File: config.mk
export PLATFORM = ihp-sg13g2
export DESIGN_NAME = array_stream_reader
export DESIGN_NICKNAME = d
export VERILOG_FILES = /design/src/rtl/array_stream_reader.sv
export SDC_FILE = /design/constraint.sdc
export NUM_CORES = 1
export LEC_CHECK = 0
export ABC_AREA = 1
export BUFFER_PORTS_ARGS = -buffer_cell sg13g2_buf_1
export CORE_MARGIN = 22
export CORE_UTILIZATION = 32
export DETAILED_ROUTE_END_ITERATION = 10
export PLACE_DENSITY = 0.51
export REMOVE_ABC_BUFFERS = 1
export SLEW_MARGIN = 25
export SYNTH_ARGS = -nofsm -noshare
export SYNTH_HDL_FRONTEND = slang
export SYNTH_SLANG_ARGS = --single-unit
File: constraint.sdc
create_clock -name CLK -period 2.59 [get_ports CLK]
set_clock_uncertainty 0.15 [all_clocks]
set_input_delay 0.259 -clock CLK [delete_from_list [all_inputs] [get_ports CLK]]
set_output_delay 0.259 -clock CLK [all_outputs]
set_load 0.02 [all_outputs]
File: src/rtl/array_stream_reader.sv
// rtl/array_stream_reader.sv - captures an N-element array on a load handshake and replays it as a stream
// Each transferred element is checked against its own index; mismatches are counted, saturating at N.
module array_stream_reader #(
  parameter int N     = 5,
  parameter int WIDTH = 5,
  parameter int IW    = $clog2(N),
  parameter int CW    = $clog2(N + 1)
) (
  input  logic             CLK,
  input  logic             RESET,
  input  logic [WIDTH-1:0] I [N-1:0],
  input  logic             load_valid,
  output logic             load_ready,
  output logic [WIDTH-1:0] out_data,
  output logic [IW-1:0]    out_index,
  output logic             out_valid,
  input  logic             out_ready,
  output logic             out_last,
  output logic [CW-1:0]    mismatch_count,
  output logic             done
);

  typedef enum logic {S_IDLE, S_STREAM} state_t;

  state_t           state_q, state_d;
  logic [IW-1:0]    idx_q, idx_d;
  logic [WIDTH-1:0] elem_q [N-1:0];
  logic [WIDTH-1:0] elem_d [N-1:0];
  logic [CW-1:0]    mm_q, mm_d;
  logic             done_q, done_d;
  logic [WIDTH-1:0] cur_data;
  logic             is_last;
  logic             xfer;
  logic             load_acc;

  // Explicit mux keeps out-of-range index values (N not a power of two) well defined.
  always_comb begin
    cur_data = '0;
    for (int k = 0; k < N; k++) begin
      if (idx_q == IW'(k)) cur_data = elem_q[k];
    end
  end

  assign is_last    = (state_q == S_STREAM) && (idx_q == IW'(N - 1));
  assign out_valid  = (state_q == S_STREAM);
  assign xfer       = out_valid & out_ready;
  assign load_ready = (state_q == S_IDLE) | (is_last & out_ready);
  assign load_acc   = load_valid & load_ready;

  assign out_data       = cur_data;
  assign out_index      = idx_q;
  assign out_last       = is_last;
  assign mismatch_count = mm_q;
  assign done           = done_q;

  always_comb begin
    state_d = state_q;
    idx_d   = idx_q;
    elem_d  = elem_q;
    mm_d    = mm_q;
    done_d  = xfer & is_last;
    if (xfer) begin
      if ((cur_data != WIDTH'(idx_q)) && (mm_q != CW'(N))) mm_d = mm_q + 1'b1;
      if (is_last) state_d = S_IDLE;
      else         idx_d   = idx_q + 1'b1;
    end
    // A load on the final beat overrides the old array's last comparison.
    if (load_acc) begin
      elem_d  = I;
      idx_d   = '0;
      mm_d    = '0;
      state_d = S_STREAM;
    end
  end

  always_ff @(posedge CLK) begin
    if (RESET) begin
      state_q <= S_IDLE;
      idx_q   <= '0;
      mm_q    <= '0;
      done_q  <= 1'b0;
      for (int k = 0; k < N; k++) elem_q[k] <= '0;
    end else begin
      state_q <= state_d;
      idx_q   <= idx_d;
      mm_q    <= mm_d;
      done_q  <= done_d;
      elem_q  <= elem_d;
    end
  end

endmodule

Yosys cells after proc, flatten, opt, wreduce, memory -nomap -nowiden
Cells that the tools add are included.
{"block": "word_totals", "elab_cells": 41, "register_bits": 33, "out_inout_bits": 15}
{"block": "op_classes", "eq_ne": 6, "bitwise_logic": 7, "reduce_logical": 9, "n_addsub": 2, "mux": 8}
{"operator": "$mux W5", "count": 5}
{"operator": "$add A3 B1 Y3 const B", "count": 2}
{"operator": "$eq A3 B2 Y1 const B", "count": 2}
{"operator": "$reduce_and A2 Y1", "count": 3}
{"operator": "$ne A5 B3 Y1", "count": 1}
{"operator": "$and A1 B1 Y1", "count": 4}
{"operator": "$reduce_bool A2 Y1", "count": 2}
{"operator": "$eq A3 B1 Y1 const B", "count": 1}
{"operator": "$eq A3 B3 Y1 const B", "count": 1}
{"operator": "$logic_not A3 Y1", "count": 1}
{"operator": "$mux W1", "count": 3}
{"operator": "$ne A3 B3 Y1 const B", "count": 1}
{"operator": "$logic_and A1 B1 Y1", "count": 2}
{"operator": "$not A1 Y1", "count": 2}
{"operator": "$reduce_or A2 Y1", "count": 1}
{"operator": "$or A1 B1 Y1", "count": 1}

Logic depth before layout (Yosys ltp)
Gate-level depths: netlist of the first run.
{"block": "depth", "ltp_word": 9, "depth_mapped": 13, "ltp_nobuf": 12}

Worst setup path after synthesis of the first run
No wires, ideal clock.
{"block": "synth_timing", "path_type": "reg-to-reg", "from": "register idx_q[2] (netlist: out_index[2])", "to": "register elem_q[2] (netlist name)", "slack_ns": 1.079, "stages_incl_launch_ff": 11, "period_less_slack_ns": 1.511, "required_ns": 2.317, "arrival_ns": 1.238, "setup_time_ns": 0.123, "cell_sequence": "dfrbpq_1 buf_8 inv_8 nor3_1 inv_2 o21ai_1 nand2_1 buf_4 buf_8 o21ai_1 a21oi_1"}
{"block": "synth_via", "elab_chain_cells": 5}
{"item": "start: declaration", "line_no": "26", "rtl": "logic [IW-1:0] idx_q, idx_d;"}
{"item": "start signal: assignment", "line_no": "85", "rtl": "idx_q <= idx_d;"}
{"item": "$eq A3 B3 Y1", "line_no": "44", "rtl": "assign is_last = (state_q == S_STREAM) && (idx_q == IW'(N - 1));"}
{"item": "$logic_and A1 B1 Y1", "line_no": "44"}
{"item": "$and A1 B1 Y1", "line_no": "47", "rtl": "assign load_ready = (state_q == S_IDLE) | (is_last & out_ready);"}
{"item": "$or A1 B1 Y1", "line_no": "47"}
{"item": "via load_ready", "line_no": "13", "rtl": "output logic load_ready,"}
{"item": "$and A1 B1 Y1", "line_no": "48", "rtl": "assign load_acc = load_valid & load_ready;"}
{"item": "end signal: assignment", "line_no": "88", "rtl": "elem_q <= elem_d;"}
{"item": "end: declaration", "line_no": "27", "rtl": "logic [WIDTH-1:0] elem_q [N-1:0];"}
The timed path passes the listed nets, and every way through them passes these cells.
A chain may end at the register's enable or synchronous reset.

Worst setup path after layout of the first run
{"block": "layout_timing", "from": "register idx_q[0] (netlist: out_index[0])", "to": "register elem_q[12] (netlist name)"}
{"block": "layout_via", "elab_chain_cells": 5}
{"item": "$eq A3 B3 Y1", "line_no": "44"}
{"item": "$logic_and A1 B1 Y1", "line_no": "44"}
{"item": "$and A1 B1 Y1", "line_no": "47"}
{"item": "$or A1 B1 Y1", "line_no": "47"}
{"item": "$and A1 B1 Y1", "line_no": "48"}
No other way between the ends.

==> results.sh, run 1 <==
export IMPL_sw_frac_of_total_pct=19.02
export IMPL_final_hold_viol_count=0
export IMPL_power_leakage_nw=383.2
export IMPL_yosysWarnings=1
export IMPL_endpoint_kind="flop"
export IMPL_grt_pass1_vias=1672
export IMPL_vias_per_cell=4.912
export IMPL_fmax_mhz=574.6
export IMPL_post_cts_setup_buffers=0
export IMPL_h_tree_depth=3
export IMPL_syn_area_per_cell_um2=14.58
export IMPL_dieArea_um2=21030
export IMPL_n_antenna_cell=0
export IMPL_syn2layout_area_growth_pct=19.33
export IMPL_finalSetupTns_ps=0
export IMPL_cts_sinks=33
export IMPL_drv_slew=0
export IMPL_post_dp_hpwl_um=5244
export IMPL_grt_max_degree=9
export IMPL_dp_cells=302
export IMPL_synth_common_cells="inv_1 (37), dfrbpq_1 (33), a21oi_1 (32)"
export IMPL_place_congestion=0.5206
export IMPL_grt_util_all_layers_pct=4.562
export IMPL_clkTransAtPathRegs_ps=40
export IMPL_postCtsHoldBufs=0
export IMPL_clock_power_share_pct=24.4
export IMPL_antenna_found_initial=0
export IMPL_period_needed_ps=1740
export IMPL_cts_path_max_buffers=2
export IMPL_p_total_mw=1.108
export IMPL_maxSlewHeadroom_pct=91.11
export IMPL_p_switching_uw=210.7
export IMPL_yosysMostFrequentCell="inv_1"
export IMPL_final_util_pct=39.34
export IMPL_synth_top_cell_by_area="dfrbpq_1"
export IMPL_grt_first_pass_wirelength_um=10610
export IMPL_clk_latency_ps=230
export IMPL_critPathKind="reg -> reg"
export IMPL_p_comb_share_pct=9.0
export IMPL_multi_input_area_um2=1216
export IMPL_setup_violations=0
export IMPL_rsz0062_at_grt="no"
export IMPL_grt_overflow=0
export IMPL_finalCritPeriodShare_pct=67.20
export IMPL_rows=26
export IMPL_io_buffers=43
export IMPL_nNetsFinal=343
export IMPL_drv_cap=0
export IMPL_synth_distinct_cells=21
export IMPL_start_util_pct=32.97
export IMPL_worstPathRequired_ps=2540
export IMPL_dr_pass1_iters=4
export IMPL_ys_seq_elements=33
export IMPL_synthTopCellsByArea="dfrbpq_1 (50%), a21oi_1 (8.9%), o21ai_1 (8.1%)"
export IMPL_io_pins=44
export IMPL_syn_area_um2=3266
export IMPL_core_um2=9907
export IMPL_wl_per_cell_um=20.69
export IMPL_cts_tree="built"
export IMPL_tap_cells=0
export IMPL_num_vias=1567
export IMPL_power_density_nw_per_um2=284.2
export IMPL_cts_root_buf="buf_4"
export IMPL_drt_antenna_violating_nets=0
export IMPL_n_fill_cell=663
export IMPL_die_y_um=145.0
export IMPL_drc=0
export IMPL_ir_worst_vdd_v=0.002542
export IMPL_drive_gt1_share_pct=5.643
export IMPL_register_area_um2=1617
export IMPL_p_seq_share_pct=66.6
export IMPL_max_slew_worst_pin_slew_ps=223.0
export IMPL_start_kind="flop"
export IMPL_layout_cells_non_filler=319
export IMPL_numCtsBuffers=9
export IMPL_first_iter_violations=50
export IMPL_critical_path_arrival_ps=1690
export IMPL_hold_path_class="in -> reg"
export IMPL_status="finished clean"
export IMPL_dieWidth_um=145.0
export IMPL_drv_fanout=0
export IMPL_cts_resized=0
export IMPL_synth_top_cell_area_share_pct=49.50
export IMPL_yosysSeqAreaShare_pct=49.50
export IMPL_internal_power_uw=896.6
export IMPL_synth_cells=224
export IMPL_wl_um=6599
export IMPL_crit_fanout=8
export IMPL_synth_ff_type="dfrbpq_1"
routing by layer:
metal / share of wire [%] / GRT usage, % / routed length [um]
Metal3: 47 / 7.664 / 3134
Metal4: 1.1 / 0 / 75
Metal2: 51 / 10.97 / 3389
Metal5: 0 / 0 / 0
registers in the layout, summed over array words and instances (netlist names):
signal and cells:
elem_q 25, out_valid 1, mismatch_count 3, done 1, out_index 3
final cells by class:
type | count | area share (%)
Timing Repair Buffer | 58 | 11.03
Clock inverter | 7 | 0.9777
Clock buffer | 9 | 3.352
Inverter | 39 | 5.819
Tie cell | 33 | 6.145
Multi-Input combinational cell | 140 | 31.19
Sequential cell | 33 | 41.48
power by group through the flow:
stage,Combinational [mW],Clock (mW),Sequential (mW)
after CTS,0.100,0.279,0.738
after global routing,0.117,0.301,0.740
after floorplan,0.0614,0,0.744
after detailed placement,0.0998,0,0.746
after global placement,0.0993,0,0.746
final,0.100,0.270,0.738
worst paths after layout:
check / startpoint / to / slack (ps) / depth (start not counted)
min reg2reg: elem_q[16]$_SDFFE_PP0P_ / elem_q[16]$_SDFFE_PP0P_ / 140 / 2
min: I[14] / elem_q[14]$_SDFFE_PP0P_ / 80 / 3
max reg2reg: out_index[0]$_SDFFE_PP0P_ / elem_q[12]$_SDFFE_PP0P_ / 850 / 9
max: out_index[0]$_SDFFE_PP0P_ / elem_q[12]$_SDFFE_PP0P_ / 850 / 9
metrics by stage:
stage               cell area, um2  worst slack [ps]  hold slack, ps
CTS                           3881             815.1           10.74
global placement              3712             858.3           129.8
finish                        3897             849.5           80.30
global route                  3897             609.6           57.71
floorplan                     3299             200.0           117.4
detailed placement            3712             851.9           134.8
critical path: stages, from the launching register on:
cell      delay [ps]
dfrbpq_1         210
buf_1            140
nor3_1           180
inv_2             90
o21ai_1          150
nand2_1          170
buf_1            190
buf_1            170
o21ai_1          120
a21oi_1           50
placed cells by master, fill, tap and decap left out, drive strengths merged:
master and count:
a21oi 32, and2 1, buf 66, dfrbpq 33
dlygate4sd3 1, inv 46, nand2 30, nand2b 2
nand3 16, nor2 19, nor2b 2, nor3 8
o21ai 29, tiehi 33, xnor2 1
logic make-up after synthesis:
kind of cell / after synthesis / share of synthesized area (%)
compound gates: 61 / 16.94
other cells: 1 / 0.2222
buf+inv: 50 / 13.06
xor+xnor: 1 / 0.4444
simple gates: 78 / 19.83
flops: 33 / 49.50
(Power assumes the default switching activity.)
==> inputs of run 2 (changes only) <==
- ABC_AREA: 1 -> 0
- PLACE_DENSITY: 0.51 -> 0.53
- clock period: 2.59 -> 1.5 ns (I/O delays scaled with it)
==> run 2 against run 1 <==
Net effect: final cell count grew 6.3%; via count increased by 8.1%; combinational power grew 110%; sequential power up 69%.
==> results.sh, run 2 <==
export IMPL_h_tree_depth=3
export IMPL_final_util_pct=45.77
export IMPL_syn_area_per_cell_um2=15.69
export IMPL_synth_mux_area_share_pct=6.088
export IMPL_cts_sinks=33
export IMPL_dieArea_um2=21090
export IMPL_grt_max_degree=9
export IMPL_hold_path_class="in -> reg"
export IMPL_yosysSeqAreaShare_pct=49.31
export IMPL_wl_per_cell_um=20.49
export IMPL_fmax_mhz=711.7
export IMPL_status="finished clean"
export IMPL_dieWidth_um=145.2
export IMPL_maxSlewHeadroom_pct=93.19
export IMPL_mostFrequentLayoutCell="buf_1"
export IMPL_vias_per_cell=4.997
export IMPL_dp_slack_ps=83.70
export IMPL_worstPathRequired_ps=1460
export IMPL_core_um2=9907
export IMPL_reg2reg_from="out_index[0]$_SDFFE_PP0P_"
export IMPL_hold_start="RESET"
export IMPL_post_cts_setup_buffers=0
export IMPL_grt_pass1_vias=1838
export IMPL_p_comb_share_pct=10.7
export IMPL_start_kind="flop"
export IMPL_yosysMostFrequentCell="nand2_1"
export IMPL_synth_cells=209
export IMPL_synthTopCellsByArea="dfrbpq_1 (49%), nand2_1 (13%), a21oi_1 (10%)"
export IMPL_setup_violations=0
export IMPL_grt_util_all_layers_pct=4.837
export IMPL_finalCritPeriodShare_pct=93.68
export IMPL_r2r_end="mismatch_count[2]$_SDFFE_PP0P_"
export IMPL_synth_simple_area_share_pct=22.19
export IMPL_drt_antenna_violating_nets=0
export IMPL_nNetsFinal=363
export IMPL_r2r_cells=7
export IMPL_place_congestion=0.5110
export IMPL_metal2Wirelength_um=3532
export IMPL_clock_power_share_pct=23.9
export IMPL_ir_worst_vdd_v=0.007369
export IMPL_ys_seq_elements=33
export IMPL_endpoint_kind="flop"
export IMPL_drive_gt1_share_pct=7.080
export IMPL_final_cell_mix="buf_1 (60), nand2_1 (57), a21oi_1 (36), tiehi (33), dfrbpq_1 (32)"
export IMPL_period_needed_ps=1405
export IMPL_wl_um=6945
export IMPL_drv_fanout=0
export IMPL_syn2layout_area_growth_pct=38.30
export IMPL_rsz0062_at_grt="no"
export IMPL_metal3RoutedLength_um=3200
export IMPL_drc=0
export IMPL_yosysWarnings=1
export IMPL_critPathKind="reg -> reg"
export IMPL_drv_cap=0
export IMPL_synth_xor_area_share_pct=0.8855
export IMPL_power_leakage_nw=352.8
export IMPL_sw_frac_of_total_pct=17.75
export IMPL_synth_comb_area_leader="simple AND/OR/NAND/NOR gates"
export IMPL_synth_common_cells="nand2_1 (57), a21oi_1 (36), dfrbpq_1 (33)"
export IMPL_start_util_pct=33.10
export IMPL_final_hold_viol_count=0
export IMPL_drv_slew=0
export IMPL_critical_path_arrival_ps=1360
export IMPL_synth_compound_area_share_pct=16.32
export IMPL_largest_register="elem_q"
export IMPL_largest_reg_flops=25
export IMPL_whs_endpoint="done$_SDFF_PP0_"
export IMPL_p_switching_uw=340.7
export IMPL_io_buffers=43
export IMPL_post_dp_hpwl_um=5533
export IMPL_clk_latency_ps=230
export IMPL_dr_pass1_iters=4
export IMPL_first_iter_violations=81
export IMPL_max_slew_worst_pin_slew_ps=170.8
export IMPL_grt_first_pass_wirelength_um=11280
export IMPL_io_pins=44
export IMPL_n_antenna_cell=0
export IMPL_die_y_um=145.2
export IMPL_p_total_mw=1.919
export IMPL_internal_power_mw=1.578
export IMPL_synth_ff_type="dfrbpq_1"
export IMPL_power_density_nw_per_um2=423.3
export IMPL_clkTransAtPathRegs_ps=40
export IMPL_tap_cells=0
export IMPL_synth_top_cell_by_area="dfrbpq_1"
export IMPL_syn_area_um2=3279
export IMPL_crit_fanout=8
export IMPL_rrSetupSlack_ps=90
export IMPL_p_seq_share_pct=65.4
export IMPL_num_vias=1694
export IMPL_whs_path_depth=2
export IMPL_cts_root_buf="buf_4"
export IMPL_antenna_found_initial=0
export IMPL_cts_path_max_buffers=2
export IMPL_synth_distinct_cells=28
export IMPL_metal4WireLength_um=212
export IMPL_numCtsBuffers=9
export IMPL_synth_top_cell_area_share_pct=49.31
export IMPL_grt_overflow=0
export IMPL_finalWorstSetupSlack_ps=94.86
export IMPL_rows=26
export IMPL_cts_tree="built"
[run 2: timing repair]
| item | CTS | global route |
|---|---|---|
| hold buffers | 26 | 0 |
| setup endpoints to repair | 0 | 27 |
| hold endpoints to repair | 26 | 0 |
| gates resized for setup | 0 | 6 |
[run 2: cell type report]
| cell class | instances | area, um2 |
|---|---|---|
| fillers | 635 | 5372 |
| flip-flops and latches | 33 | 1618 |
| multi-input cells | 158 | 1495 |
| repair buffers | 94 | 981.6 |
| tie cells | 33 | 239.5 |
| clock buffers | 9 | 130.6 |
| clock inverters | 7 | 38.10 |
| inverters | 5 | 30.84 |
[run 2: worst max-delay path by stage]
stage                                   start                        endpoint  cells past startpoint
global route        out_index[1]$_SDFFE_PP0P_                     out_data[0]                      6
CTS                 out_index[0]$_SDFFE_PP0P_                     out_data[1]                      6
floorplan           out_index[0]$_SDFFE_PP0P_  mismatch_count[0]$_SDFFE_PP0P_                      6
detailed placement  out_index[0]$_SDFFE_PP0P_  mismatch_count[2]$_SDFFE_PP0P_                      7
global placement    out_index[0]$_SDFFE_PP0P_  mismatch_count[2]$_SDFFE_PP0P_                      6
finish              out_index[0]$_SDFFE_PP0P_  mismatch_count[2]$_SDFFE_PP0P_                      7
[run 2: stage by stage]
step | cells | TNS, ps | hold WS (ps) | area [um2]
after floorplan | 229 | -161.1 | 52.72 | 3375
after CTS | 339 | 0 | 8.729 | 4521
after global routing | 339 | 0 | 14.35 | 4534
after detailed placement | 297 | 0 | 142.5 | 3928
final | 339 | 0 | 15.93 | 4534
after global placement | 297 | 0 | 137.9 | 3928
[run 2: power groups by stage]
stage | sequential [mW] | clock, mW | combinational [mW]
after floorplan | 1.27 | 0 | 0.0882
after global placement | 1.27 | 0 | 0.165
after detailed placement | 1.27 | 0 | 0.165
after CTS | 1.25 | 0.477 | 0.207
after global routing | 1.26 | 0.512 | 0.233
final | 1.25 | 0.459 | 0.206
[run 2: per-layer routing]
layer   GRT usage, %  vias up  share of wire (%)
Metal5             0        -                  0
Metal2         11.84      703                 51
Metal1             -      957                  -
Metal3         7.961       34                 46
Metal4             0        0                3.1
[run 2: cell families after synthesis]
logic type,after synthesis
other,1
XOR/XNOR,2
multiplexers,11
AO/OA/AOI/OAI,54
AND/OR/NAND/NOR,91
flip-flops,33
buffers and inverters,17
[run 2: worst max-delay path, stage by stage, from the launching register on]
cell and delay [ps]:
dfrbpq_2 210, buf_8 90, mux2_1 150, and4_1 180, a221oi_1 80, a21o_1 150
o21ai_1 110, mux2_1 170
==> inputs of run 3 (changes only) <==
- CAP_MARGIN: unset -> 20
- CORE_UTILIZATION: 32 -> 49
- PLACE_DENSITY: 0.53 -> 0.76
==> run 3 against run 2 <==
Net effect: cell area is 0.56% higher; sequential power about the same; register-to-register slack is essentially flat; critical endpoint is now out_data[1]; clock-buffer cell count stayed put; clock power fell by 3%; wire length down 0.73%; largest cell class unchanged; highest routed layer unchanged; hold slack worse by 2.8 ps; combinational power barely moved; sequential share of layout area shrank 0.12 points; maximum frequency is 1.7% lower.
==> results.sh, run 3 (synthesized netlist as in run 2, its figures left out) <==
export IMPL_rows=21
export IMPL_tap_cells=0
export IMPL_antenna_found_initial=0
export IMPL_hold_path_class="in -> reg"
export IMPL_h_tree_depth=3
export IMPL_n_fill_cell=323
export IMPL_grt_overflow=0
export IMPL_n_antenna_cell=0
export IMPL_place_congestion=0.4890
export IMPL_clock_power_share_pct=23.3
export IMPL_final_util_pct=70.39
export IMPL_p_switching_uw=330.4
export IMPL_metal4WireLength_um=189
export IMPL_numCtsBuffers=9
export IMPL_cts_path_max_buffers=2
export IMPL_vias_per_cell=5.055
export IMPL_post_dp_hpwl_um=5270
export IMPL_grt_first_pass_wirelength_um=11010
export IMPL_critical_path_arrival_ps=1130
export IMPL_p_comb_share_pct=10.9
export IMPL_drv_fanout=0
export IMPL_power_density_nw_per_um2=418.6
export IMPL_finalWorstSetupSlack_ps=70.19
export IMPL_nNetsFinal=369
export IMPL_top_layer_used="Metal4"
export IMPL_internal_power_mw=1.578
export IMPL_finalSetupTns_ps=0
export IMPL_postLayoutCellArea_um2=4560
export IMPL_maxSlewHeadroom_pct=92.42
export IMPL_num_vias=1744
export IMPL_dr_pass1_iters=4
export IMPL_cts_tree="built"
export IMPL_worstPathRequired_ps=1200
export IMPL_dieArea_um2=15830
export IMPL_final_hold_viol_count=0
export IMPL_cts_root_buf="buf_4"
export IMPL_metal2Wirelength_um=4056
export IMPL_grt_pass1_vias=1782
export IMPL_core_um2=6477
export IMPL_setup_violations=0
export IMPL_ir_worst_vdd_v=0.004880
export IMPL_whs_ps=13.16
export IMPL_clkTransAtPathRegs_ps=40
export IMPL_fmax_mhz=699.4
export IMPL_first_iter_violations=134
export IMPL_place_area_um2=3901
export IMPL_critPathKind="reg -> out"
export IMPL_cts_sinks=33
export IMPL_dieWidth_um=125.8
export IMPL_register_area_um2=1622
export IMPL_io_buffers=43
export IMPL_final_cell_mix="buf_1 (64), nand2_1 (56), a21oi_1 (36), tiehi (33), dfrbpq_1 (30)"
export IMPL_p_total_mw=1.909
export IMPL_drive_gt1_share_pct=7.826
export IMPL_sw_frac_of_total_pct=17.31
export IMPL_dp_slack_ps=-3.986
export IMPL_finalCritPeriodShare_pct=95.32
export IMPL_wl_per_cell_um=19.98
export IMPL_layout_cells_non_filler=345
export IMPL_largest_reg_flops=25
export IMPL_metal3RoutedLength_um=2648
export IMPL_grt_util_all_layers_pct=6.303
export IMPL_die_y_um=125.8
export IMPL_io_pins=44
export IMPL_largest_register="elem_q"
export IMPL_dp_cells=297
export IMPL_crit_fanout=6
export IMPL_period_needed_ps=1430
export IMPL_syn2layout_area_growth_pct=39.07
export IMPL_endpoint_kind="output port"
export IMPL_drt_antenna_violating_nets=0
export IMPL_max_slew_worst_pin_slew_ps=190.2
export IMPL_p_seq_share_pct=65.8
export IMPL_multi_input_area_um2=1495
export IMPL_wl_um=6894
export IMPL_grt_max_degree=9
export IMPL_status="finished clean"
export IMPL_clk_latency_ps=220
export IMPL_power_leakage_nw=144.7
export IMPL_start_util_pct=50.62
export IMPL_start_kind="flop"
export IMPL_mostFrequentLayoutCell="buf_1"
export IMPL_drv_cap=0
export IMPL_drc=0
export IMPL_drv_slew=0
## run 3: worst paths after layout
path	from	depth (start not counted)	slack [ps]	to
max	out_index[0]$_SDFFE_PP0P_	7	70	out_data[1]
min	load_valid	3	10	out_valid$_SDFFE_PP0P_
max reg2reg	out_index[0]$_SDFFE_PP0P_	7	80	mismatch_count[2]$_SDFFE_PP0P_
min reg2reg	elem_q[12]$_SDFFE_PP0P_	2	150	elem_q[12]$_SDFFE_PP0P_
## run 3: worst max-delay path, cell delays in order, from the launching register on
cell and delay, ps:
dfrbpq_2 210, buf_1 90, nor2b_2 90, buf_1 100, a22oi_1 100, buf_1 100, a21oi_1 90, buf_1 140
## run 3: power by group through the flow
stage / Combinational [mW] / Sequential (mW) / Clock [mW]
2_1_floorplan: 0.0882 / 1.27 / 0
3_3_place_gp: 0.156 / 1.27 / 0
3_5_place_dp: 0.159 / 1.27 / 0
4_1_cts: 0.200 / 1.26 / 0.458
5_1_grt: 0.229 / 1.26 / 0.504
6_report: 0.208 / 1.26 / 0.445
## run 3: final cells by class
class	count	share of cell area (%)
tie cells	33	5.253
inverters	5	0.5969
multi-input cells	158	32.79
flip-flops and latches	33	35.57
clock inverters	7	0.8357
repair buffers	100	22.09
clock buffers	9	2.865
## run 3: layer usage
metal / up-vias / GRT usage, %
Metal4: 0 / 0
Metal1: 972 / -
Metal2: 736 / 18.03
Metal5: - / 0
Metal3: 36 / 8.444
## run 3: timing repair
item / 4_1_cts / 5_1_grt
hold buffers: 25 / 0
pin swaps: 0 / 2
endpoints found under the hold margin: 25 / 0
resized for setup: 3 / 9
setup buffers: 0 / 7
endpoints found under the setup margin: 2 / 34
